## src/rtl/dtc_pkg.sv

```systemverilog
// Shared types, sizing and phase-wrap helper for the DTC phase generator.
package dtc_pkg;

    localparam int DTC_NBIT = 4;
    localparam int DTC_DIV  = 32;
    localparam int CNTW     = $clog2(DTC_DIV);

    typedef enum logic [1:0] {
        IDLE  = 2'd0,
        RUN   = 2'd1,
        DRAIN = 2'd2
    } state_t;

    // div is a power of two, so masking the two's-complement code gives code mod div.
    function automatic logic [31:0] wrap_phase(input int code, input int div);
        return 32'(code & (div - 1));
    endfunction

endpackage

```

## src/rtl/dtc_period_cnt.sv

```systemverilog
// Period counter for the DTC: counts while active, held at zero when idle, flags the last cycle.
module dtc_period_cnt
    import dtc_pkg::*;
#(
    parameter int DIV = DTC_DIV,
    parameter int CW  = CNTW
) (
    input  logic          clk,
    input  logic          rst,
    input  logic          active,
    output logic [CW-1:0] cnt,
    output logic [CW-1:0] cnt_nxt,
    output logic          last
);

    // DIV is a power of two, so the natural CW-bit rollover is the DIV-1 -> 0 wrap.
    always_comb begin
        cnt_nxt = active ? cnt + 1'b1 : '0;
    end

    assign last = (cnt == CW'(DIV - 1));

    always_ff @(posedge clk) begin
        if (rst) begin
            cnt <= '0;
        end else begin
            cnt <= cnt_nxt;
        end
    end

endmodule

```

## src/rtl/dtc_phase_gen.sv

```systemverilog
// DTC phase generator: reference and code-delayed feedback clocks divided from the fast clock.
// Optional slew limiting of the applied phase is enabled with DTC_SLEW_LIMIT_EN.
//
// state | meaning
// IDLE  | outputs low, counter held at 0
// RUN   | generating clocks, code_ready strobes on the last cycle of each period
// DRAIN | finishing the current period after en dropped, no codes accepted
module dtc_phase_gen
    import dtc_pkg::*;
#(
    parameter int Nbit = DTC_NBIT,
    parameter int DIV  = DTC_DIV,
    parameter int HALF = DIV / 2
) (
    input  logic                   clk,
    input  logic                   rst,
    input  logic                   en,
    input  logic signed [Nbit-1:0] code_in,
    input  logic                   code_valid,
    output logic                   code_ready,
    output logic                   clk_ref_out,
    output logic                   clk_fb_out,
    output logic signed [Nbit-1:0] phase_cur
);

    localparam int CW = $clog2(DIV);

    state_t                 state;
    state_t                 state_nxt;
    logic [CW-1:0]          cnt;
    logic [CW-1:0]          cnt_nxt;
    logic [CW-1:0]          p_nxt;
    logic [CW-1:0]          fb_diff;
    logic                   last;
    logic                   active;
    logic                   run_nxt;
    logic                   xfer;
    logic signed [Nbit-1:0] phase_nxt;

    assign active = (state != IDLE);
    assign xfer   = code_valid && code_ready;

    dtc_period_cnt #(
        .DIV (DIV),
        .CW  (CW)
    ) u_cnt (
        .clk     (clk),
        .rst     (rst),
        .active  (active),
        .cnt     (cnt),
        .cnt_nxt (cnt_nxt),
        .last    (last)
    );

    // A stop requested on the last cycle of a period ends it immediately; no extra period is drained.
    always_comb begin
        state_nxt = state;
        case (state)
            IDLE: begin
                if (en) begin
                    state_nxt = RUN;
                end
            end
            RUN: begin
                if (last) begin
                    state_nxt = en ? RUN : IDLE;
                end else if (!en) begin
                    state_nxt = DRAIN;
                end
            end
            DRAIN: begin
                if (last) begin
                    state_nxt = en ? RUN : IDLE;
                end
            end
            default: state_nxt = IDLE;
        endcase
    end

`ifdef DTC_SLEW_LIMIT_EN
    logic signed [Nbit-1:0] code_tgt;
    logic signed [Nbit-1:0] tgt_eff;

    always_comb begin
        tgt_eff   = xfer ? code_in : code_tgt;
        phase_nxt = phase_cur;
        if (active && last) begin
            if (tgt_eff > phase_cur) begin
                phase_nxt = phase_cur + Nbit'(1);
            end else if (tgt_eff < phase_cur) begin
                phase_nxt = phase_cur - Nbit'(1);
            end
        end
    end

    always_ff @(posedge clk) begin
        if (rst) begin
            code_tgt <= '0;
        end else if (xfer) begin
            code_tgt <= code_in;
        end
    end
`else
    always_comb begin
        phase_nxt = phase_cur;
        if (xfer) begin
            phase_nxt = code_in;
        end
    end
`endif

    // Outputs are computed from next-cycle state so they line up with state/cnt and stay glitch-free.
    always_comb begin
        run_nxt = (state_nxt != IDLE);
        p_nxt   = CW'(wrap_phase(int'(phase_nxt), DIV));
        fb_diff = cnt_nxt - p_nxt;
    end

    always_ff @(posedge clk) begin
        if (rst) begin
            state       <= IDLE;
            phase_cur   <= '0;
            clk_ref_out <= 1'b0;
            clk_fb_out  <= 1'b0;
            code_ready  <= 1'b0;
        end else begin
            state       <= state_nxt;
            phase_cur   <= phase_nxt;
            clk_ref_out <= run_nxt && (cnt_nxt < CW'(HALF));
            clk_fb_out  <= run_nxt && (fb_diff < CW'(HALF));
            code_ready  <= (state_nxt == RUN) && (cnt_nxt == CW'(DIV - 1));
        end
    end

endmodule
```

## config.mk

```make
export PLATFORM = ihp-sg13g2
export DESIGN_NAME = dtc_phase_gen
export DESIGN_NICKNAME = d
export VERILOG_FILES = /design/src/rtl/dtc_pkg.sv /design/src/rtl/dtc_period_cnt.sv /design/src/rtl/dtc_phase_gen.sv
export SDC_FILE = /design/constraint.sdc
export NUM_CORES = 1
export LEC_CHECK = 0
export BUFFER_PORTS_ARGS = -buffer_cell sg13g2_buf_4
export CAP_MARGIN = 40
export CORE_AREA = 20 20 83 86
export DETAILED_ROUTE_END_ITERATION = 8
export DIE_AREA = 0 0 103 106
export PLACE_DENSITY_LB_ADDON = 0.05
export SKIP_LAST_GASP = 1
export SLEW_MARGIN = 25
export SYNTH_ARGS = -nofsm -noshare
export SYNTH_HDL_FRONTEND = slang
export SYNTH_SLANG_ARGS = --single-unit
```

## constraint.sdc

```tcl
create_clock -name clk -period 1.25 [get_ports clk]
set_input_delay 0.125 -clock clk [delete_from_list [all_inputs] [get_ports clk]]
set_output_delay 0.125 -clock clk [all_outputs]
set_load 0.005 [all_outputs]
```

---- Word level (Yosys, flattened, before mapping) ----
Index checks and enable logic that the tools add are counted.
storage, ports and cells
  output and inout bits ................... 7
  register bits ........................... 14
  bits of input ports ..................... 8
cells by class
  mux-type cells .......................... 8
  reduce and logical (&&, ||, !) cells .... 7
  equality and inequality tests ........... 5
  magnitude comparators ................... 2
  add/sub/neg operators ................... 2
operators by type and width
  operator                                                               count
  5-bit equality test, second input constant                             2
  5-bit < comparator, second input constant                              2
  2-bit two-way mux                                                      4
  2-bit one-hot mux with 3 select lines                                  1
  5-bit by 1-bit adder with 5-bit output, second input constant          1
  5-bit two-way mux                                                      1
  5-bit subtractor                                                       1
  2-bit by 1-bit equality test with 1-bit output, second input constant  2
  1-bit logical AND                                                      4
  4-bit two-way mux                                                      1
  2-bit nonzero test                                                     2
  2-bit equality test, second input constant                             1
  2-bit logical NOT                                                      1
  1-bit two-way mux                                                      1

---- Longest topological paths before layout ----
Gate-level depths: netlist of run 1.
  word-level depth ........................ 5
  mapped depth ............................ 7

---- By module ----
From an unflattened synthesis of run 1, not the netlist that was laid out.
second synthesis, totals
  cell total of the unflattened synthesis .. 84
  area, all modules ....................... 1411.6 um^2
by module, submodules not included
  module          area an instance (um^2)  times used  cells an instance
  dtc_phase_gen   958.0                    1           57
  dtc_period_cnt  453.6                    1           27

---- Least setup slack after synthesis of run 1 ----
No wires, ideal clock.
  path kind ............................... reg2reg
  start point ............................. register code_ready
  end point ............................... register clk_fb_out
  clock period less this slack ............ 1.150 ns
  path slack .............................. 0.100 ns
  data arrival time ....................... 1.029 ns
  stages on the path, launching flop included .. 7
  setup time .............................. 0.122 ns
  data required time ...................... 1.128 ns
  cell sequence ........................... dfrbpq_1 -> nand2_2 -> mux2_2 -> or3_2 -> nand4_1 -> a221oi_1 -> mux2_1
on the way
  word-level cells in the longest chain between the ends .. 5
RTL lines
  element                   RTL line              source
  start: declaration        dtc_phase_gen.sv:20   output logic code_ready,
  start signal: assignment  dtc_phase_gen.sv:131  code_ready <= (state_nxt == RUN) && (cnt_nxt == CW'(DIV - 1));
  1-bit logical AND         dtc_phase_gen.sv:41   assign xfer = code_valid && code_ready;
  4-bit two-way mux         dtc_phase_gen.sv:106  if (xfer) begin
  5-bit subtractor          dtc_phase_gen.sv:116  fb_diff = cnt_nxt - p_nxt;
  5-bit < comparator        dtc_phase_gen.sv:130  clk_fb_out <= run_nxt && (fb_diff < CW'(HALF));
  1-bit logical AND         dtc_phase_gen.sv:130
  end signal: assignment    dtc_phase_gen.sv:130
  end: declaration          dtc_phase_gen.sv:22   output logic clk_fb_out,
Every way passes these cells.
A chain may end at the register's enable or synchronous reset.

---- Final worst setup path of run 1 ----
Ends and elaborated chain as after synthesis.

==> results of run 1 <==
## report_power, final
part | internal [mW] | switching, mW
combinational | 0.0270 | 0.0307
clock | 0.0484 | 0.0853
sequential | 0.611 | 0.00597
total | 0.686 | 0.122
## cell type report
class | instances | area [um^2]
Fill cell | 230 | 1840
Sequential cell | 14 | 689
Clock buffer | 3 | 27.2
Tie cell | 14 | 102
Multi-Input combinational cell | 79 | 800
Inverter | 4 | 21.8
Timing Repair Buffer | 25 | 290
## per-stage QoR
| step | instance area, um^2 | power (mW) | instances | util [%] |
|---|---|---|---|---|
| global route | 1930 | 0.836 | 139 | 51.2 |
| detailed placement | 1890 | 0.687 | 135 | 50.0 |
| CTS | 1910 | 0.816 | 138 | 50.7 |
| finish | 1930 | 0.809 | 139 | 51.2 |
| floorplan | 1660 | 0.658 | 115 | - |
| global placement | 1890 | 0.687 | 135 | 50.0 |
## flip-flops by register name (all words and copies together), names as in the netlist
signal	count
clk_fb_out	1
clk_ref_out	1
code_ready	1
phase_cur	4
state	2
u_cnt.cnt	5
## final timing paths
check               startpoint           end  slack [ns]  cells past startpoint
setup reg to reg    code_ready    clk_fb_out        0.06                      7
hold / removal             rst  u_cnt.cnt[4]        0.10                      2
setup / recovery    code_ready    clk_fb_out        0.06                      7
hold reg to reg   phase_cur[0]  phase_cur[0]        0.35                      2
## layer usage
| metal | routed length (um) | GRT usage (%) | up-vias | share of wire [%] |
|---|---|---|---|---|
| Metal1 | - | - | 429 | - |
| Metal2 | 1540 | 10.4 | 341 | 54 |
| Metal3 | 1230 | 5.69 | 14 | 43 |
| Metal4 | 62 | 0 | 0 | 2.2 |
| Metal5 | 0 | 0 | - | 0 |
## layout by cell type (no fill, tap or decap), types with 3 or more instances in the layout
master	Yosys	layout
buf_4	0	15
tiehi	1	14
dfrbpq_1	14	12
nor2_1	11	11
a21oi_1	10	10
buf_1	2	10
nand2_1	9	9
nor3_1	8	8
nand4_1	5	5
nand2b_1	5	5
inv_1	4	4
nand3_1	3	3
o21ai_1	3	3
xnor2_1	3	3
mux2_1	3	3
buf_2	1	3
## critical path: stages (launching register included)
cell and delay, ns:
dfrbpq_2 0.21, nand2_2 0.06, buf_4 0.11, mux2_1 0.16, a22oi_1 0.11, a21oi_1 0.09
a221oi_1 0.17, mux2_1 0.19
## kinds of logic after synthesis
kind of cell	share of synthesized area, %
AOI/OAI and AO/OA	12.7
xor gates and xnor gates	3.72
buffers and inverters	4.41
DFF	43.9
muxes	4.76
other	0.465
and+or+nand+nor	30.1
## repair_timing
item	4_1_cts	5_1_grt
hold buffers	0	0
setup endpoints to repair	0	1
endpoints found under the hold margin	0	0
gates resized for setup	0	2
setup buffers	0	1
==> metrics.cfg, run 1 <==
[run_status]
status=finished, final reports clean

[sta]
timing.final.crit_share_pct=95.1
max_freq_ghz=0.841
finalWorstSetupSlack_ns=0.0609
clock_skew_ns=0.00801
tns_ns=0
max_slew_margin_pct=90.2
period_minus_slack_ns=1.19
whs_ns=0.103
rsz0062_at_grt=yes
fanout_violations=0
worstMarginPinSlew_ns=0.246
setup_violations=0
hold_violations=0
final-max-slew-violation-count=0

[route]
ant_nets=0
via_per_inst=5.64
drc=0
routed-via-count=784
drt-total-wl_um=2830
first_pass_iters=4
drt_iter0_markers=37
wl_per_cell_um=20.3

[final_layout]
syn_to_final_growth_pct=23.6
drive_gt1_share_pct=18.7
antennaDiodeCount=0
final_nets=149

[floorplan]
tap-cell-count=0
die-area_mm2=0.0109
die_w_um=103
num_io_pins=15
initial_core_util_pct=41.4
rows=16
core_region_area_mm2=0.00377
fp.dieH_um=106

[synth]
synth_top_area_share_pct=43.9
synth_warnings=1
yosysUniqueCellTypes=30
ys_seq_area_share_pct=43.9
yosys-top-cells-area=dfrbpq_1, a21oi_1, nor2_1, nor3_1, nand2_1
yosysMostFrequentCell=dfrbpq_1
synth_flop_cell=dfrbpq_1
ys_seq_elements=14
synthesis.area_mm2=0.00156
netlist_instances=102
synth.largest_area_cell=dfrbpq_1
syn_avg_cell_area_um2=15.3
synth_common_cells=dfrbpq_1, nor2_1, a21oi_1

[worst_hold_path]
hold_path_class=input port to flop

[clock_network]
clock_path_buffers=2
tritoncts=done
cts_made_buffers=3
worstSkewPairLatency_ns=0.17
cts_root_buf=buf_2
clock-sinks=14
ctsHtreeMaxLevel=1
cts.clk_slew.worst_paths_ns=0.08

[placed_design]
dpl_worst_slack_ns=0.0142
io_buffers=14
dp_hpwl_um=2250
place.gp.congestion=0.501

[setup_path]
worstSetupEndpointType=flop
critical_path_class=flop to flop
crit_required_ns=1.32
cp_max_fo=4
startpoint_type=flop
critical_path_arrival_ns=1.26

[grt]
grt_pass1_wl_um=4660
grt_pass1_vias=779
grt_usage_pct=3.85
grt-ovfl-total=0
grt_antenna_before_repair=0
grt_max_degree=9

[flow_run]
max_cap_violations=0

[power_and_ir_drop]
vdd_drop_max_mv=5.29
leakage_nw=122
power_density_mw_per_mm2=419

No activity file was read; power rests on OpenSTA's default activity.
==> run 2, diff against run 1 <==
- SETUP_SLACK_MARGIN: not set -> 0.3
- SYNTH_HIERARCHICAL: not set -> 1
==> run 2 against run 1 <==
Against the previous run:
- non-clock buffer count did not move
- via count decreased by 20%
- synthesized area down 9.6%
- synthesized cell count down 18%
- wire length shrank 13%
- global-route usage shrank 0.40 points
- worst setup slack better by 0.12 ns
- worst hold slack improved by 0.0040 ns
- clock-buffer cell count is the same
- critical endpoint unchanged
- highest routed layer unchanged
==> metrics.cfg, run 2 <==
[floorplan]
tap-cell-count=0
core_region_area_mm2=0.00377
fp.dieH_um=106
die_w_um=103
initial_core_util_pct=37.4
rows=16
num_io_pins=15
die-area_mm2=0.0109

[setup_path]
reg2reg_from=state[1]
worstSetupEndpointType=flop
critical_path_arrival_ns=1.14
r2r_end=clk_fb_out
reg2reg_depth=7
reg2reg_slack_ns=0.18
critical_path_class=flop to flop
cp_max_fo=3
cp_top_family=simple AND/OR/NAND/NOR gates
cp_cell_sequence=or2_1 -> nor2b_2 -> nor2b_1 -> mux2_1 -> o21ai_1 -> a221oi_1 -> mux4_1
crit_required_ns=1.32
critPathBufInv=0
cp_slowest_cell=dfrbpq_2
startpoint_type=flop
cp_slowest_stage_delay_ns=0.20

[synth]
synth_xor_area_share_pct=4.11
synth_warnings=4
ys_seq_area_share_pct=48.6
synth_common_cells=dfrbpq_1, nor2b_1, nor2_1
synth_compound_area_share_pct=7.46
yosysUniqueCellTypes=29
synth_top_area_share_pct=48.6
syn_avg_cell_area_um2=16.8
synthesis.area_mm2=0.00141
synth_flop_cell=dfrbpq_1
synth_comb_area_leader=simple AND/OR/NAND/NOR gates
synth.largest_area_cell=dfrbpq_1
yosysMostFrequentCell=dfrbpq_1
ys_seq_elements=14
yosys-top-cells-area=dfrbpq_1, nor2b_1, nor2_1, a21oi_1, nand2_1
netlist_instances=84
synthSimpleGateAreaFrac_pct=28.8
synth.area.mux_share_pct=8.10

[clock_network]
clock-sinks=14
tritoncts=done
cts_made_buffers=3
ctsHtreeMaxLevel=1
cts_root_buf=buf_2
worstSkewPairLatency_ns=0.17
ctsHoldBuffers=0
clock_path_buffers=2
cts.clk_slew.worst_paths_ns=0.08

[sta]
final-max-slew-violation-count=0
clock_skew_ns=0.00269
fanout_violations=0
setup_violations=0
max_slew_margin_pct=94.3
tns_ns=0
rsz0062_at_grt=yes
worstMarginPinSlew_ns=0.144
timing.final.crit_share_pct=85.6
finalWorstSetupSlack_ns=0.180
max_freq_ghz=0.935
period_minus_slack_ns=1.07
hold_violations=0

[final_layout]
antennaDiodeCount=0
final_cells=124
drive_gt1_share_pct=29.8
final_cell_mix=tiehi, buf_4, buf_1
max_flop_register=u_cnt/cnt
final_util_pct=48.8
top_regs=u_cnt/cnt x5, phase_cur x4, state x2
syn_to_final_growth_pct=30.5
final_nets=134
largest_reg_flops=5

[worst_hold_path]
min_to=phase_cur[1]
hp-start=rst
hold_path_class=input port to flop
min_path_cells=2

[power_and_ir_drop]
switching_share_pct=15.0
power_mw=0.817
power_density_mw_per_mm2=444
power_switching_mw=0.122
p_int_mw=0.695
power_frac_seq_pct=75.3
vdd_drop_max_mv=2.75
leakage_nw=127
p_clk_share_pct=16.7
combPwrFrac_pct=8.0

[flow_run]
max_cap_violations=0

[grt]
grt_antenna_before_repair=0
grt_pass1_wl_um=4060
grt-ovfl-total=0
grt_usage_pct=3.45
grt_pass1_vias=689
grt_max_degree=9

[route]
via_per_inst=5.09
drt-total-wl_um=2460
ant_nets=0
routed-via-count=631
first_pass_iters=4
drc=0
wl_per_cell_um=19.8
drt_iter0_markers=46

[run_status]
status=finished, final reports clean

[placed_design]
place.gp.congestion=0.476
dp_cells=111
dp_hpwl_um=1800
dpl_worst_slack_ns=0.136
io_buffers=14

run 2: cell type report:
class / count / area, um^2
fill: 235 / 1930
multi-input combinational: 63 / 704
timing repair buffer: 25 / 285
sequential: 14 / 697
tie: 14 / 102
clock buffer: 3 / 27.2
inverter: 5 / 27.2
run 2: power by group through the flow:
stage	Clock, mW	Sequential, mW	Combinational [mW]
after detailed placement	0	0.629	0.0570
after floorplan	0	0.628	0.0290
after CTS	0.147	0.614	0.0643
after global routing	0.161	0.613	0.0721
after global placement	0	0.629	0.0570
final	0.137	0.616	0.0651
run 2: per-layer routing:
| layer | up-vias | wire length (um) | global-route usage (%) |
|---|---|---|---|
| Metal4 | 0 | 19 | 0 |
| Metal1 | 361 | - | - |
| Metal5 | - | 0 | 0 |
| Metal2 | 266 | 1360 | 8.78 |
| Metal3 | 4 | 1070 | 5.50 |
run 2: kinds of logic (layout without fill, tap and decap cells):
kind of cell	count (synthesis)	after routing
AOI/OAI and AO/OA	10	10
xor gates and xnor gates	4	4
buffers and inverters	5	33
DFF	14	14
muxes	5	5
other	2	14
and+or+nand+nor	44	44
run 2: what timing repair did:
item                                    in CTS  in global routing
hold endpoints to repair                     0                  0
endpoints found under the setup margin       2                  2
gates resized for setup                      8                  3
setup buffers                                9                  1
pin swaps                                    3                  4
run 2: how the worst max path moves through the flow:
stage                  from    endpoint  cells past startpoint
2_1_floorplan      state[1]  clk_fb_out                      7
3_3_place_gp       state[1]  clk_fb_out                      7
3_5_place_dp   u_cnt/cnt[0]  clk_fb_out                      7
4_1_cts            state[0]  clk_fb_out                      7
5_1_grt            state[1]  clk_fb_out                      8
6_report           state[1]  clk_fb_out                      7
run 2: metrics by stage:
| step | hold WS [ns] | instance area [um^2] |
|---|---|---|
| final | 0.107 | 1840 |
| after global routing | 0.0940 | 1840 |
| after CTS | 0.0999 | 1830 |
| after detailed placement | 0.297 | 1710 |
| after global placement | 0.299 | 1710 |
| after floorplan | 0.178 | 1500 |
==> run 3, diff against run 2 <==
- ABC_AREA: not set -> 1
- SKIP_CTS_REPAIR_TIMING: not set -> 1
==> run 3 against run 2 <==
Against the previous run:
- worst setup slack got worse by 0.027 ns
- clock power rose by 11%
- utilization rose by 0.91 points
- final area rose by 1.9%
- die area did not move
- clock skew rose by 0.0041 ns
- critical path type unchanged
- critical endpoint unchanged
- largest power group unchanged
==> metrics.cfg, run 3 <==
[route]
wl_metal3_um=1150
via_per_inst=5.15
wl_per_cell_um=17.6
drt_iter0_markers=26
ant_nets=0
drc=0
wl_metal2_um=1150
dr.max_layer_used=Metal4
first_pass_iters=4
drt-total-wl_um=2390
routed-via-count=700
metal4_length_um=85

[final_layout]
final_cell_mix=tiehi, buf_4, buf_1
fill_cells=227
max_flop_register=u_cnt/cnt
antennaDiodeCount=0
top_regs=u_cnt/cnt x5, phase_cur x4, state x2
syn_to_final_growth_pct=32.9
largest_reg_flops=5
final_util_pct=49.7
fin_area_mm2=0.00188
ff_latch_area_um2=689
drive_gt1_share_pct=36.0
final_nets=145
final_cells=136
multi_input_area_um2=689

[synth]
synthesis.area_mm2=0.00141
yosysUniqueCellTypes=22
netlist_instances=94
yosys-top-cells-area=dfrbpq_1, nand2_2, nor2_1, nand2_1, inv_1
synth_flop_cell=dfrbpq_1
synth_warnings=4
ys_seq_area_share_pct=48.6
yosysMostFrequentCell=dfrbpq_1
synth_common_cells=dfrbpq_1, nor2_1, inv_1, nand2_1, nand2_2
syn_avg_cell_area_um2=15.0
synth.largest_area_cell=dfrbpq_1
synth_top_area_share_pct=48.6
ys_seq_elements=14

[clock_network]
cts_root_buf=buf_2
cts.clk_slew.worst_paths_ns=0.09
clock_path_buffers=2
clock-sinks=14
ctsHtreeMaxLevel=1
worstSkewPairLatency_ns=0.18
tritoncts=done
cts_made_buffers=3

[sta]
period_minus_slack_ns=1.10
timing.final.crit_share_pct=87.8
setup_violations=0
tns_ns=0
fanout_violations=0
max_slew_margin_pct=93.5
clock_skew_ns=0.00677
whs_ns=0.0989
final-max-slew-violation-count=0
rsz0062_at_grt=yes
max_freq_ghz=0.912
worstMarginPinSlew_ns=0.163
hold_violations=0

[placed_design]
dpl_cell_area_mm2=0.00172
io_buffers=14
place.gp.congestion=0.482
dp_hpwl_um=1890
dp_cells=121

[setup_path]
crit_end=clk_fb_out
critical_path_arrival_ns=1.17
r2r_end=clk_fb_out
startpoint_type=flop
critical_path_class=flop to flop
cp_max_fo=4
reg2reg_depth=10
worstSetupEndpointType=flop
reg2reg_from=u_cnt/cnt[0]
reg2reg_slack_ns=0.15
cp-startpoint=u_cnt/cnt[0]
crit_required_ns=1.32

[run_status]
status=finished, final reports clean

[grt]
grt_antenna_before_repair=0
grt-ovfl-total=0
grt_usage_pct=3.31
grt_pass1_vias=683
grt_pass1_wl_um=3860
grt_max_degree=9

[power_and_ir_drop]
leakage_nw=127
power_density_mw_per_mm2=447
vdd_drop_max_mv=4.82

[floorplan]
num_io_pins=15
tap-cell-count=0
die_w_um=103
fp.dieH_um=106
core_region_area_mm2=0.00377
rows=16
die-area_mm2=0.0109
initial_core_util_pct=37.4

[worst_hold_path]
hold_path_class=input port to flop

[flow_run]
max_cap_violations=0

run 3: changes by cell type in the layout (fill, tap and decap cells not counted), moves of 4 or more:
cell	delta
dfrbpq_2	-4
nand2_2	+10
a21oi_1	-5
nand3b_1	+4
inv_1	+4
dfrbpq_1	+4
run 3: worst min path at each step:
stage / start / to / slack [ns] / cells after the start
floorplan: rst / u_cnt/cnt[1] / 0.18 / 1
global placement: u_cnt/cnt[0] / u_cnt/cnt[0] / 0.29 / 1
detailed placement: u_cnt/cnt[0] / u_cnt/cnt[0] / 0.29 / 1
CTS: rst / state[1] / 0.08 / 2
global route: rst / state[0] / 0.08 / 2
finish: rst / state[0] / 0.1 / 2
run 3: critical path: stages, from the launching register on:
cell and delay, ns:
dfrbpq_2 0.22, nand2_2 0.07, nor2b_2 0.09, nor2_2 0.06
nor3_2 0.12, nand3b_1 0.11, nor2b_2 0.12, nand2_2 0.06
nand3_1 0.06, nand2_2 0.05, nor2b_2 0.04
run 3: layout make-up:
type / instances / area share [%]
Multi-Input combinational cell: 66 / 36.8
Tie cell: 14 / 5.42
Inverter: 12 / 3.77
Timing Repair Buffer: 26 / 15.5
Sequential cell: 14 / 36.8
Clock buffer: 4 / 1.84
run 3: metal layers:
layer	vias to the layer above	GRT usage (%)
Metal4	0	0.276
Metal3	16	5.40
Metal2	304	8.00
Metal1	380	-
Metal5	-	0
run 3: kinds of logic (layout without fill, tap and decap cells):
| group | Yosys count | after routing | share of synthesized area [%] |
|---|---|---|---|
| AND/OR/NAND/NOR | 61 | 61 | 41.9 |
| flip-flops | 14 | 14 | 48.6 |
| buffers and inverters | 12 | 42 | 4.88 |
| AO/OA/AOI/OAI | 4 | 4 | 2.57 |
| other | 2 | 14 | 1.03 |
| XOR/XNOR | 1 | 1 | 1.03 |
run 3: where the power goes:
part / internal, mW / total (mW) / switching, mW
clock network: 0.0574 / 0.152 / 0.0941
logic: 0.0333 / 0.0691 / 0.0358
registers: 0.613 / 0.618 / 0.00409
total: 0.704 / 0.838 / 0.134
run 3: metrics by stage:
step	power, mW	worst slack, ns
floorplan	0.659	0.261
global placement	0.688	0.156
detailed placement	0.689	0.142
CTS	0.838	0.109
global route	0.873	0.0384
finish	0.838	0.153
